File: config.mk
export PLATFORM = ihp-sg13g2
export DESIGN_NAME = scan_mux_reg
export DESIGN_NICKNAME = d
export VERILOG_FILES = /design/src/rtl/scan_mux_pkg.sv /design/src/rtl/scan_mux_reg_mux_n_to_1.sv /design/src/rtl/scan_mux_reg.sv
export SDC_FILE = /design/constraint.sdc
export NUM_CORES = 1
export LEC_CHECK = 0
export BUFFER_PORTS_ARGS = -buffer_cell sg13g2_buf_4
export CORE_ASPECT_RATIO = 1.4
export CORE_MARGIN = 24
export CORE_UTILIZATION = 44
export DETAILED_ROUTE_END_ITERATION = 6
export GPL_ROUTABILITY_DRIVEN = 1
export PLACE_DENSITY = 0.94
export SLEW_MARGIN = 20
export SYNTH_ARGS = -nofsm -noshare
export SYNTH_HDL_FRONTEND = slang
export SYNTH_HIERARCHICAL = 1
export SYNTH_SLANG_ARGS = --single-unit
export TNS_END_PERCENT = 1
File: constraint.sdc
create_clock -name clk -period 2.5 [get_ports clk]
set_clock_uncertainty 0.2 [all_clocks]
set_input_delay 0.375 -clock clk [delete_from_list [all_inputs] [get_ports clk]]
set_output_delay 0.375 -clock clk [all_outputs]
set_load 0.1 [all_outputs]
File: src/rtl/scan_mux_pkg.sv
// scan_mux_pkg: shared state encoding and select-width helper for scan_mux_reg
package scan_mux_pkg;

    typedef enum logic [1:0] {IDLE, SCAN, DRAIN} state_t;

    function automatic int sel_width(input int n);
        return (n > 1) ? $clog2(n) : 1;
    endfunction

endpackage

File: src/rtl/scan_mux_reg_mux_n_to_1.sv
// mux_n_to_1: combinational N-to-1 word mux, zero for out-of-range selects
module mux_n_to_1 #(
    parameter int WIDTH = 16,
    parameter int N     = 32,
    parameter int SEL_W = $clog2(N)
) (
    input  logic [N*WIDTH-1:0] din,
    input  logic [SEL_W-1:0]   sel,
    output logic [WIDTH-1:0]   y
);

    always_comb begin
        y = '0;
        for (int i = 0; i < N; i++)
            if (sel == SEL_W'(i)) y = din[i*WIDTH +: WIDTH];
    end

endmodule

File: src/rtl/scan_mux_reg.sv
// scan_mux_reg: registered N-to-1 mux with valid/ready output and automatic index scan
module scan_mux_reg
    import scan_mux_pkg::*;
#(
    parameter int WIDTH = 16,
    parameter int N     = 32,
    parameter int SEL_W = sel_width(N)
) (
    input  logic               clk,
    input  logic               rst,
    input  logic [N*WIDTH-1:0] din,
    input  logic [SEL_W-1:0]   sel,
    input  logic               mode,
    input  logic               start,
    output logic [WIDTH-1:0]   d,
    output logic [SEL_W-1:0]   d_idx,
    output logic               d_valid,
    input  logic               d_ready,
    output logic               busy,
    output logic               done
);

    state_t           state;
    logic [SEL_W-1:0] idx;
    logic [SEL_W-1:0] mux_sel;
    logic [WIDTH-1:0] y;
    logic             pend;
    logic             free;

    assign free    = !d_valid || d_ready;
    assign busy    = (state != IDLE);
    assign mux_sel = (state == IDLE) ? (mode ? '0 : sel) : idx;

    mux_n_to_1 #(.WIDTH(WIDTH), .N(N), .SEL_W(SEL_W)) u_mux (
        .din (din),
        .sel (mux_sel),
        .y   (y)
    );

    always_ff @(posedge clk) begin
        done <= 1'b0;
        if (rst) begin
            state   <= IDLE;
            idx     <= '0;
            pend    <= 1'b0;
            d       <= '0;
            d_idx   <= '0;
            d_valid <= 1'b0;
        end else begin
            case (state)
                IDLE: begin
                    if (!mode) begin
                        pend <= 1'b0;
                        if (free) begin
                            d       <= y;
                            d_idx   <= sel;
                            d_valid <= 1'b1;
                        end
                    end else if (start || pend) begin
                        // a start seen while the slot is busy waits here until the beat drains
                        if (free) begin
                            d       <= y;
                            d_idx   <= '0;
                            d_valid <= 1'b1;
                            idx     <= SEL_W'(1);
                            pend    <= 1'b0;
                            state   <= SCAN;
                        end else begin
                            pend <= 1'b1;
                        end
                    end else if (d_ready) begin
                        d_valid <= 1'b0;
                    end
                end
                SCAN: begin
                    if (free) begin
                        d       <= y;
                        d_idx   <= idx;
                        d_valid <= 1'b1;
                        if (idx == SEL_W'(N - 1)) state <= DRAIN;
                        else idx <= idx + 1'b1;
                    end
                end
                DRAIN: begin
                    if (d_ready) begin
                        d_valid <= 1'b0;
                        done    <= 1'b1;
                        idx     <= '0;
                        state   <= IDLE;
                    end
                end
                default: state <= IDLE;
            endcase
        end
    end

endmodule

**After elaboration in Yosys (flattened, before gate mapping)**

Index checks and enable logic that the tools add are counted.

- Add/sub/neg operators: 1
- Equal/unequal tests: 45
- Mux-type cells: 67
- Bitwise logic cells: 1
- Reductions and logical operators: 14

Operator list:

| operator | count |
|---|---|
| two-way mux 16 bit | 35 |
| equality test 5 bit, second input constant | 17 |
| two-way mux 5 bit | 13 |
| equality test 5 x 4 -> 1 bit, second input constant | 8 |
| one-hot mux 16 bit (2 select lines) | 1 |
| equality test 5 x 3 -> 1 bit, second input constant | 4 |
| one-hot mux 5 bit (3 select lines) | 1 |
| two-way mux 2 bit | 6 |
| != test 2 bit, second input constant | 6 |
| equality test 5 x 2 -> 1 bit, second input constant | 2 |
| one-hot mux 5 bit (2 select lines) | 1 |
| two-way mux 1 bit | 8 |
| AND reduction 7 bit | 1 |
| != test 3 bit, second input constant | 2 |
| one-hot mux 2 bit (3 select lines) | 1 |
| AND reduction 6 bit | 1 |
| adder 5 x 1 -> 5 bit, second input constant | 1 |
| equality test 5 x 1 -> 1 bit, second input constant | 1 |
| logical NOT 5 bit | 1 |
| AND reduction 5 bit | 1 |
| != test 2 x 1 -> 1 bit, second input constant | 2 |
| AND reduction 2 bit | 2 |
| nonzero test 2 bit | 2 |
| != test 3 x 2 -> 1 bit, second input constant | 1 |
| 9 further kinds | 10 |

- Flip-flop bits (word level): 31
- Input port bits: 522
- Output and inout bits: 24
- Word-level logic and storage cells: 135

**Longest topological paths before layout**

Gate-level depths: netlist (run 1).

- Depth after elaboration: 39
- Mapped depth: 14
- Gate-level depth less buffers: 10

**By module**

The synthesis (run 1) kept the hierarchy.

By module, submodules not included:

| module | times used | cells an instance | area each (sq um) | sequential area each (sq um) |
|---|---|---|---|---|
| mux_n_to_1 | 1 | 691 | 8119.0 | 0.0 |
| scan_mux_reg | 1 | 179 | 2886.7 | 1518.7 |

**Least setup slack after synthesis (run 1)**

Ideal clock, no wire load.

- Kind: input port to flip-flop
- From: input port sel[3]
- To: register d[8]
- Library setup time: 0.126 ns
- Data arrival time: 1.625 ns
- Required time: 2.174 ns
- Path slack: 0.549 ns
- Cell stages on the path: 13
- Buffers on the path: 3
- Cells stage by stage: nor2b_1 > nand2_1 > o21ai_1 > buf_16 > buf_16 > buf_16 > mux2_1 > and3_1 > a221oi_1 > nand4_1 > or4_1 > nand2_1 > a21oi_1

- Word-level cells in the longest chain between the ends: 39
- Elaborated cells on any way between the ends: 70
- Those cells by class: eq/ne (31); mux (38); reduce/logical (1)

RTL lines:

| item | RTL line | source |
|---|---|---|
| start: declaration | scan_mux_reg.sv:12 | `input logic [SEL_W-1:0] sel,` |
| two-way mux 5 bit (*) (2 in series) | scan_mux_reg.sv:32 | `assign mux_sel = (state == IDLE) ? (mode ? '0 : sel) : idx;` |
| via mux_sel[3] | scan_mux_reg.sv:25 | `logic [SEL_W-1:0] mux_sel;` |
| logical NOT 5 bit | scan_mux_reg_mux_n_to_1.sv:15 | `if (sel == SEL_W'(i)) y = din[i*WIDTH +: WIDTH];` |
| two-way mux 16 bit (31 in series) | scan_mux_reg_mux_n_to_1.sv:15 |  |
| two-way mux 16 bit (*) | scan_mux_reg_mux_n_to_1.sv:15 |  |
| via y[8] | scan_mux_reg.sv:26 | `logic [WIDTH-1:0] y;` |
| two-way mux 16 bit (*) | scan_mux_reg.sv:54, scan_mux_reg.sv:61, scan_mux_reg.sv:76 |  |
| two-way mux 16 bit | scan_mux_reg.sv:59 | `end else if (start \|\| pend) begin` |
| two-way mux 16 bit | scan_mux_reg.sv:52 | `if (!mode) begin` |
| one-hot mux 16 bit (2 select lines) (*) | scan_mux_reg.sv:50 | `case (state)` |
| end signal: assignment | scan_mux_reg.sv:55 | `d <= y;` |
| end signal: assignment | scan_mux_reg.sv:62 | `d <= y;` |
| end signal: assignment | scan_mux_reg.sv:77 | `d <= y;` |
| end: declaration | scan_mux_reg.sv:15 | `output logic [WIDTH-1:0] d,` |

Mark *: on every way through the listed nets, which the timed path passes. The rest lies on a longest branch. The select of a mux whose other input is x is not followed.
A chain may end at the register's enable or synchronous reset.

**Final worst setup path (run 1)**

- From: register state[1]
- To: register d[9]

- Word-level cells in the longest chain between the ends: 39
- Elaborated cells on any way between the ends: 74
- Those cells by class: eq/ne (33); mux (37); reduce/logical (4)

RTL lines:

| item | RTL line | source |
|---|---|---|
| start: declaration | scan_mux_reg.sv:23 | `state_t state;` |
| start signal: assignment | scan_mux_reg.sv:43 | `state <= IDLE;` |
| start signal: assignment | scan_mux_reg.sv:67 | `state <= SCAN;` |
| start signal: assignment | scan_mux_reg.sv:80 | `if (idx == SEL_W'(N - 1)) state <= DRAIN;` |
| logical NOT 2 bit (*) | scan_mux_reg.sv:32 |  |
| two-way mux 5 bit (*) | scan_mux_reg.sv:32 |  |
| via mux_sel[0] | scan_mux_reg.sv:25 |  |
| logical NOT 5 bit | scan_mux_reg_mux_n_to_1.sv:15 |  |
| two-way mux 16 bit (31 in series) | scan_mux_reg_mux_n_to_1.sv:15 |  |
| two-way mux 16 bit (*) | scan_mux_reg_mux_n_to_1.sv:15 |  |
| via y[9] | scan_mux_reg.sv:26 |  |
| two-way mux 16 bit (*) | scan_mux_reg.sv:54, scan_mux_reg.sv:61, scan_mux_reg.sv:76 |  |
| two-way mux 16 bit | scan_mux_reg.sv:59 |  |
| two-way mux 16 bit | scan_mux_reg.sv:52 |  |
| one-hot mux 16 bit (2 select lines) (*) | scan_mux_reg.sv:50 |  |

Marked as above.

==> results of run 1 <==
==> registers in the layout, summed over array words and instances, names as in the netlist <==
register and flops:
d_valid 1, d_idx 5, d 16, done 1, state 2, idx 5
pend 1
==> synthesized netlist by cell type (all sizes together), types with 16 or more instances <==
master / instances
nor2b: 17
nor2: 39
and4: 22
nand2b: 44
nand3b: 16
dfrbpq: 31
and3: 19
nand3: 52
a221oi: 16
nand2: 61
mux2: 30
buf: 91
a22oi: 157
inv: 32
or4: 17
a21oi: 38
nor3: 39
o21ai: 23
nand4: 83
==> worst reg2reg max path, delay by kind of cell (launching register included) <==
kind | cells | stage delay, ns
DFF | 1 | 0.23
AOI/OAI and AO/OA | 3 | 0.33
and+or+nand+nor | 6 | 0.88
buffers and inverters | 4 | 0.62
==> layout make-up <==
cell class / count / area share (%)
timing repair buffer: 712 / 48.9
multi-input combinational: 715 / 40.0
sequential: 31 / 7.86
tie: 31 / 1.16
clock buffer: 9 / 1.10
inverter: 32 / 0.929
clock inverter: 1 / 0.0282
==> final timing paths <==
| kind | from | endpoint | slack [ns] | cells after the start |
|---|---|---|---|---|
| setup reg to reg | state[1] | d[9] | 0.11 | 13 |
| hold reg to reg | pend | pend | 0.11 | 2 |
| setup / recovery | state[1] | d[9] | 0.11 | 13 |
| hold / removal | pend | pend | 0.11 | 2 |
==> cells by family after synthesis <==
family	Yosys count	synth area share (%)
flops	31	13.8
compound gates	245	23.9
simple gates	439	40.9
mux	31	5.29
other cells	1	0.0659
buf+inv	123	16.1
==> report_power, final <==
part	switching (mW)	internal (mW)
combinational	0.679	0.702
clock	0.145	0.264
sequential	0.0212	0.734
total	0.846	1.70
==> repair_timing <==
item | CTS | global route
gates resized for setup | 0 | 10
endpoints found under the setup margin | 0 | 16
setup buffers | 0 | 4
==> through the flow <==
stage / hold slack (ns) / instance area (sq um)
2_1_floorplan: 0.0820 / 11200
3_3_place_gp: 0.0924 / 19000
3_5_place_dp: 0.0990 / 19000
4_1_cts: 0.107 / 19300
5_1_grt: 0.128 / 19300
6_report: 0.106 / 19300
==> routing by layer <==
layer	vias to the layer above	wire, um
Metal1	4687	-
Metal2	5157	29500
Metal3	1263	31600
Metal4	90	11300
Metal5	-	801
==> metrics.log, run 1 <==
INFO  metric route.detailed.wl_per_inst = 47.8 um
INFO  metric finalCoreUtilization = 79.8%
INFO  metric finalSetupViolCount = 0
INFO  metric vdd.ir_drop.worst = 5.53 mV
INFO  metric cts-htree-levels = 3
INFO  metric most_frequent_standard_cell_in_the_layout_excluding_fill_and_tap_cells = buf_4
INFO  metric postRouteWirelength = 73100 um
INFO  metric cellLeakagePower = 512 nW
INFO  metric final_net_count = roughly 2.1k
INFO  metric hold_violations = 0
INFO  metric dieArea = approximately 0.043 sq mm
INFO  metric timing.final.crit_period = ~2.4 ns
INFO  metric drive_above_1_share = ~43%
INFO  metric timing.max_cap.violations = 0
INFO  metric clkLatencyLatePin = between 0.15 and 0.2 ns
INFO  metric start_util = 45.5%
INFO  metric detailedRoute.firstPassIterationCount = 7
INFO  metric synth-warning-count = 4
INFO  metric worst_pin_slew = 0.443 ns
INFO  metric layoutNonFillerInstCount = 1531
INFO  metric ctsRootBufferMaster = buf_8
INFO  metric final_antenna_net_count = 0
INFO  metric cts_sinks = 31
INFO  metric gp_routability_congestion = 0.691
INFO  metric boundaryPins = 546
INFO  metric final-max-slew-violation-count = 0
INFO  metric ys_top_cells_by_area = a22oi_1 15%, dfrbpq_1 14%, nand4_1 8.2%, mux2_1 4.9%, buf_4 4.9%
INFO  metric count_of_unresolved_drc_violations_after_routing = 0
INFO  metric drt_first_iter_violations = 1671
INFO  metric slew-limit-headroom = 82.3%
INFO  metric track_usage = between 20% and 30%
INFO  metric cts_made_buffers = 9
INFO  metric grt_pass1_vias = ~10k
INFO  metric detailedPlacementHpwl = 65400 um
INFO  metric post_cts_hold_buffer_count = 0
INFO  metric timing.fmax = 0.418 GHz
INFO  metric cts_tree = built
INFO  metric fin_crit_sh = 95.7%
INFO  metric rsz_0062_raised_after_global_routing = false
INFO  metric layer_carrying_the_most_global_route_usage = Metal2
INFO  metric detail_route.vias_per_cell = 7.31
INFO  metric groute.layer.metal3.usage = 33.5%
INFO  metric global_route_track_usage_on_metal2 = 51.0%
INFO  metric synth_seq_cells = 31
INFO  metric power_density = 132 mW/mm^2
INFO  metric most-common-layout-cells = 554 x buf_4, 157 x a22oi_1, 109 x buf_1
INFO  metric die_w = 182 um
INFO  metric drv_fanout = 0
INFO  metric critical_path.slowest_cell = nor3_2
INFO  metric run_status = complete, no violations
INFO  metric cp_cell_sequence = nor2_2 > buf_4 > o21ai_1 > buf_1 > or2_1 > buf_1 > nor3_2 > buf_4 > a22oi_1 > nand4_1 > or4_1 > nand2_1 > a21oi_1
INFO  metric critical_path_peak_fanout = 8
INFO  metric cell_count_after_synthesis = between 800 and 900
INFO  metric tapcell_cnt = 0
INFO  metric grt-ovfl-total = 0
INFO  metric cts_max_path_buffers = 2
INFO  metric areaGrowthSynthToFinish = 75.5%
INFO  metric multiInputGateArea = 0.00773 sq mm
INFO  metric die_h = 235 um
INFO  metric num_vias = 11.2k
INFO  metric worst_path_dominant_cell_family = simple AND/OR/NAND/NOR gates
INFO  metric worst-endpoint-required = 2.34 ns
INFO  metric setup_ws = 0.108 ns
INFO  metric core_box_area = 0.0242 sq mm
INFO  metric n_fill_cell = 1031
INFO  metric post-synth-top-area-cell = a22oi_1
INFO  metric tns = 0 ns
INFO  metric timing.critical_path.from_type = register
INFO  metric clock_input_transition_at_the_sequential_cells_of_the_worst_setup_and_hold_paths = 0.03 ns
INFO  metric total_power = 2.55 mW
INFO  metric antenna_found_initial = 0
INFO  metric metal4_usage = 5.35%
INFO  metric port_buffers = approximately 550
INFO  metric sequential_area_share_after_synthesis = 13.8%
INFO  metric synth_cell_type_count = 37
INFO  metric post_placement_setup_slack = -0.0291 ns
INFO  metric grt_start_max_net_pins = 9
INFO  metric post-place-cells = 1517
INFO  metric most_common_flop_cell_mapped_by_yosys = dfrbpq_1
INFO  metric worst_path_largest_cell_delay = between 0.3 and 0.4 ns
INFO  metric synth_top_area_share = 15.5%
INFO  metric antenna_cells = 0
INFO  metric setup_crit_end_kind = register
INFO  metric synth.cell_area = 0.0110 sq mm
INFO  metric worstSetupPathType = register to register
INFO  metric cp_num_buf_inv = 4
INFO  metric global_route_wire_length_before_repair = ~97000 um
INFO  metric synth_area_per_cell = ~13 sq um
INFO  metric class_of_the_tightest_hold_or_removal_check = register to register
INFO  metric floorplan.rows = 48
INFO  metric seq_area = 0.00152 sq mm
INFO  metric cp_data_arrival_time = 2.23 ns
Note: power is estimated with default switching activity, not from simulation.
==> run 2, diff against run 1 <==
RECOVER_POWER = 25   (was unset)
==> metrics.log, run 2 (synthesis results as in run 1) <==
INFO  metric fin_crit_sh = 95.6% (-0.099 points)
INFO  metric reg2reg_setup_slack = 0.11 ns (about the same)
INFO  metric cellLeakagePower = 513 nW (+0.24%)
INFO  metric cp_data_arrival_time = 2.22 ns (about the same)
INFO  metric dieArea = 0.0427 sq mm (unchanged)
INFO  metric post_placement_setup_slack = -0.0291 ns (unchanged)
INFO  metric final_net_count = 2054 (unchanged)
INFO  metric finalSetupViolCount = 0 (unchanged)
INFO  metric grt-ovfl-total = 0 (unchanged)
INFO  metric layout_top_registers = d (16), d_idx (5), idx (5)
INFO  metric r2r_end = d[12]
INFO  metric critical_path.slowest_cell = nand3b_1
INFO  metric timing.final.crit_period = 2.39 ns (-0.00249 ns)
INFO  metric crit_end = d[12]
INFO  metric final_cell_area = 0.0193 sq mm (-0.34%)
INFO  metric port_buffers = 545 (unchanged)
INFO  metric final_antenna_net_count = 0 (unchanged)
INFO  metric cp_num_buf_inv = 3 (-1)
INFO  metric slew-limit-headroom = 79.8% (-2.6 points)
INFO  metric post_cts_hold_buffer_count = 0 (unchanged)
INFO  metric antenna_cells = 0 (unchanged)
INFO  metric r2r_cells = 13 (unchanged)
INFO  metric hold_violations = 0 (unchanged)
INFO  metric cts_max_path_buffers = 2 (unchanged)
INFO  metric postRouteWirelength = 73100 um (about the same)
INFO  metric seq_area = 0.00152 sq mm (unchanged)
INFO  metric n_fill_cell = 1039 (+0.78%)
INFO  metric rsz_0062_raised_after_global_routing = false
INFO  metric tns = 0 ns (unchanged)
INFO  metric route.detailed.wl_per_inst = 47.7 um (about the same)
INFO  metric grt_pass1_vias = 10.5k (unchanged)
INFO  metric worst_path_largest_cell_delay = 0.29 ns (-0.08 ns)
INFO  metric regToRegStartpoint = state[1]
INFO  metric critical_path_peak_fanout = 8 (unchanged)
INFO  metric total_power = 2.53 mW (-0.50%)
INFO  metric routed_wl_metal4 = 11600 um (+2.5%)
INFO  metric final-max-slew-violation-count = 0 (unchanged)
INFO  metric die_w = 182 um (unchanged)
INFO  metric die_h = 235 um (unchanged)
INFO  metric detailedPlacementHpwl = 65400 um (unchanged)
INFO  metric power_density = 132 mW/mm^2 (-0.16%)
INFO  metric wl_metal3 = 31600 um (about the same)
INFO  metric crit_top_cell = buf_1
INFO  metric cts-htree-levels = 3 (unchanged)
INFO  metric global_route_wire_length_before_repair = 96900 um (unchanged)
INFO  metric worst_path_dominant_cell_family = simple AND/OR/NAND/NOR gates
INFO  metric worst_pin_slew = 0.507 ns (+0.0643 ns)
INFO  metric top_layer_used = Metal5
INFO  metric multiInputGateArea = 0.00773 sq mm (unchanged)
INFO  metric drt_first_iter_violations = 1514 (-9.4%)
INFO  metric setup_ws = 0.111 ns (+0.00249 ns)
INFO  metric worst-endpoint-required = 2.33 ns (about the same)
INFO  metric detailedRoute.firstPassIterationCount = 5 (-2)
INFO  metric timing.fmax = 0.419 GHz (+0.10%)
INFO  metric detail_route.vias_per_cell = 7.34 (+0.41%)
INFO  metric worstSetupPathType = input port to register
INFO  metric cts_tree = built
INFO  metric track_usage = 21.9% (unchanged)
INFO  metric grt_start_max_net_pins = 9 (unchanged)
INFO  metric floorplan.rows = 48 (unchanged)
INFO  metric count_of_unresolved_drc_violations_after_routing = 0 (unchanged)
INFO  metric post_place_cell_area = 0.0190 sq mm (unchanged)
INFO  metric num_vias = 11.2k (+0.41%)
INFO  metric ctsRootBufferMaster = buf_8
INFO  metric boundaryPins = 546 (unchanged)
INFO  metric clkLatencyLatePin = 0.17 ns (about the same)
INFO  metric timing.critical_path.from_type = input port
INFO  metric critPathLaunch = sel[2]
INFO  metric tapcell_cnt = 0 (unchanged)
INFO  metric gp_routability_congestion = 0.691 (unchanged)
INFO  metric vdd.ir_drop.worst = 5.55 mV (+0.31%)
INFO  metric antenna_found_initial = 0 (unchanged)
INFO  metric areaGrowthSynthToFinish = 74.9%
INFO  metric most_frequent_standard_cell_in_the_layout_excluding_fill_and_tap_cells = buf_4
INFO  metric timing.max_cap.violations = 0 (unchanged)
INFO  metric most-common-layout-cells = 545 x buf_4, 157 x a22oi_1, 118 x buf_1
INFO  metric run_status = complete, no violations
INFO  metric clock_input_transition_at_the_sequential_cells_of_the_worst_setup_and_hold_paths = 0.03 ns (about the same)
INFO  metric cp_cell_sequence = buf_4 > nor2b_1 > mux2_1 > buf_1 > nand3b_1 > nor2_1 > buf_1 > a22oi_1 > nand4_1 > or4_1 > nand2_1 > a21oi_1
INFO  metric cts_made_buffers = 9 (unchanged)
INFO  metric cts_sinks = 31 (unchanged)
INFO  metric timing.critical_path.depth = 12 (-1)
INFO  metric core_box_area = 0.0242 sq mm (unchanged)
INFO  metric drv_fanout = 0 (unchanged)
INFO  metric start_util = 45.5% (unchanged)
INFO  metric registers.top_by_ff_count = d
INFO  metric drive_above_1_share = 42.0% (-0.59 points)
INFO  metric largest_register_ff_count = 16 (unchanged)
INFO  metric setup_crit_end_kind = register
INFO  metric class_of_the_tightest_hold_or_removal_check = register to register
INFO  metric wl_metal2 = 29200 um (-0.98%)
INFO  metric finalHoldWorstSlack = 0.106 ns (-0.00000600 ns)
## run 2: cell count changes in the layout (fill, tap and decap cells not counted)
cell	change
buf_1	+9
buf_4	-9
## run 2: how the worst min path moves through the flow
| stage | startpoint | end | slack (ns) | cells past startpoint |
|---|---|---|---|---|
| after detailed placement | d_idx[2] | d_idx[2] | 0.1 | 2 |
| final | pend | pend | 0.11 | 2 |
| after global placement | pend | pend | 0.09 | 2 |
| after floorplan | pend | pend | 0.08 | 2 |
| after CTS | pend | pend | 0.11 | 2 |
| after global routing | d[4] | d[4] | 0.13 | 2 |
## run 2: tightest hold or removal path, stage by stage, from the launching register on
cell	delay (ns)
dfrbpq_1	0.19
a21oi_1	0.05
nor3_1	0.04
## run 2: metal layers
layer   GRT usage (%)  vias up
Metal5          0.393        -
Metal2           51.0     5200
Metal3           33.5     1279
Metal4           5.35       76
Metal1              -     4688
## run 2: timing repair
| action | in CTS | in global routing |
|---|---|---|
| resized for setup | 0 | 10 |
| setup buffers | 0 | 4 |
| endpoints found under the setup margin | 0 | 16 |
## run 2: layout make-up
type                            instances  share of cell area (%)
Clock buffer                            9                    1.10
Clock inverter                          1                  0.0283
Inverter                               32                   0.933
Multi-Input combinational cell        715                    40.2
Sequential cell                        31                    7.88
Tie cell                               31                    1.17
Timing Repair Buffer                  712                    48.7
## run 2: power breakdown
part,internal (mW),switching [mW]
Sequential,0.734,0.0201
Combinational,0.690,0.679
Clock,0.264,0.145
## run 2: per-stage QoR
| step | util [%] | instances |
|---|---|---|
| 6_report | 79.6 | 1531 |
| 5_1_grt | 79.6 | 1531 |
| 4_1_cts | 79.5 | 1527 |
| 3_5_place_dp | 78.6 | 1517 |
| 3_3_place_gp | 78.6 | 1517 |
| 2_1_floorplan | - | 900 |
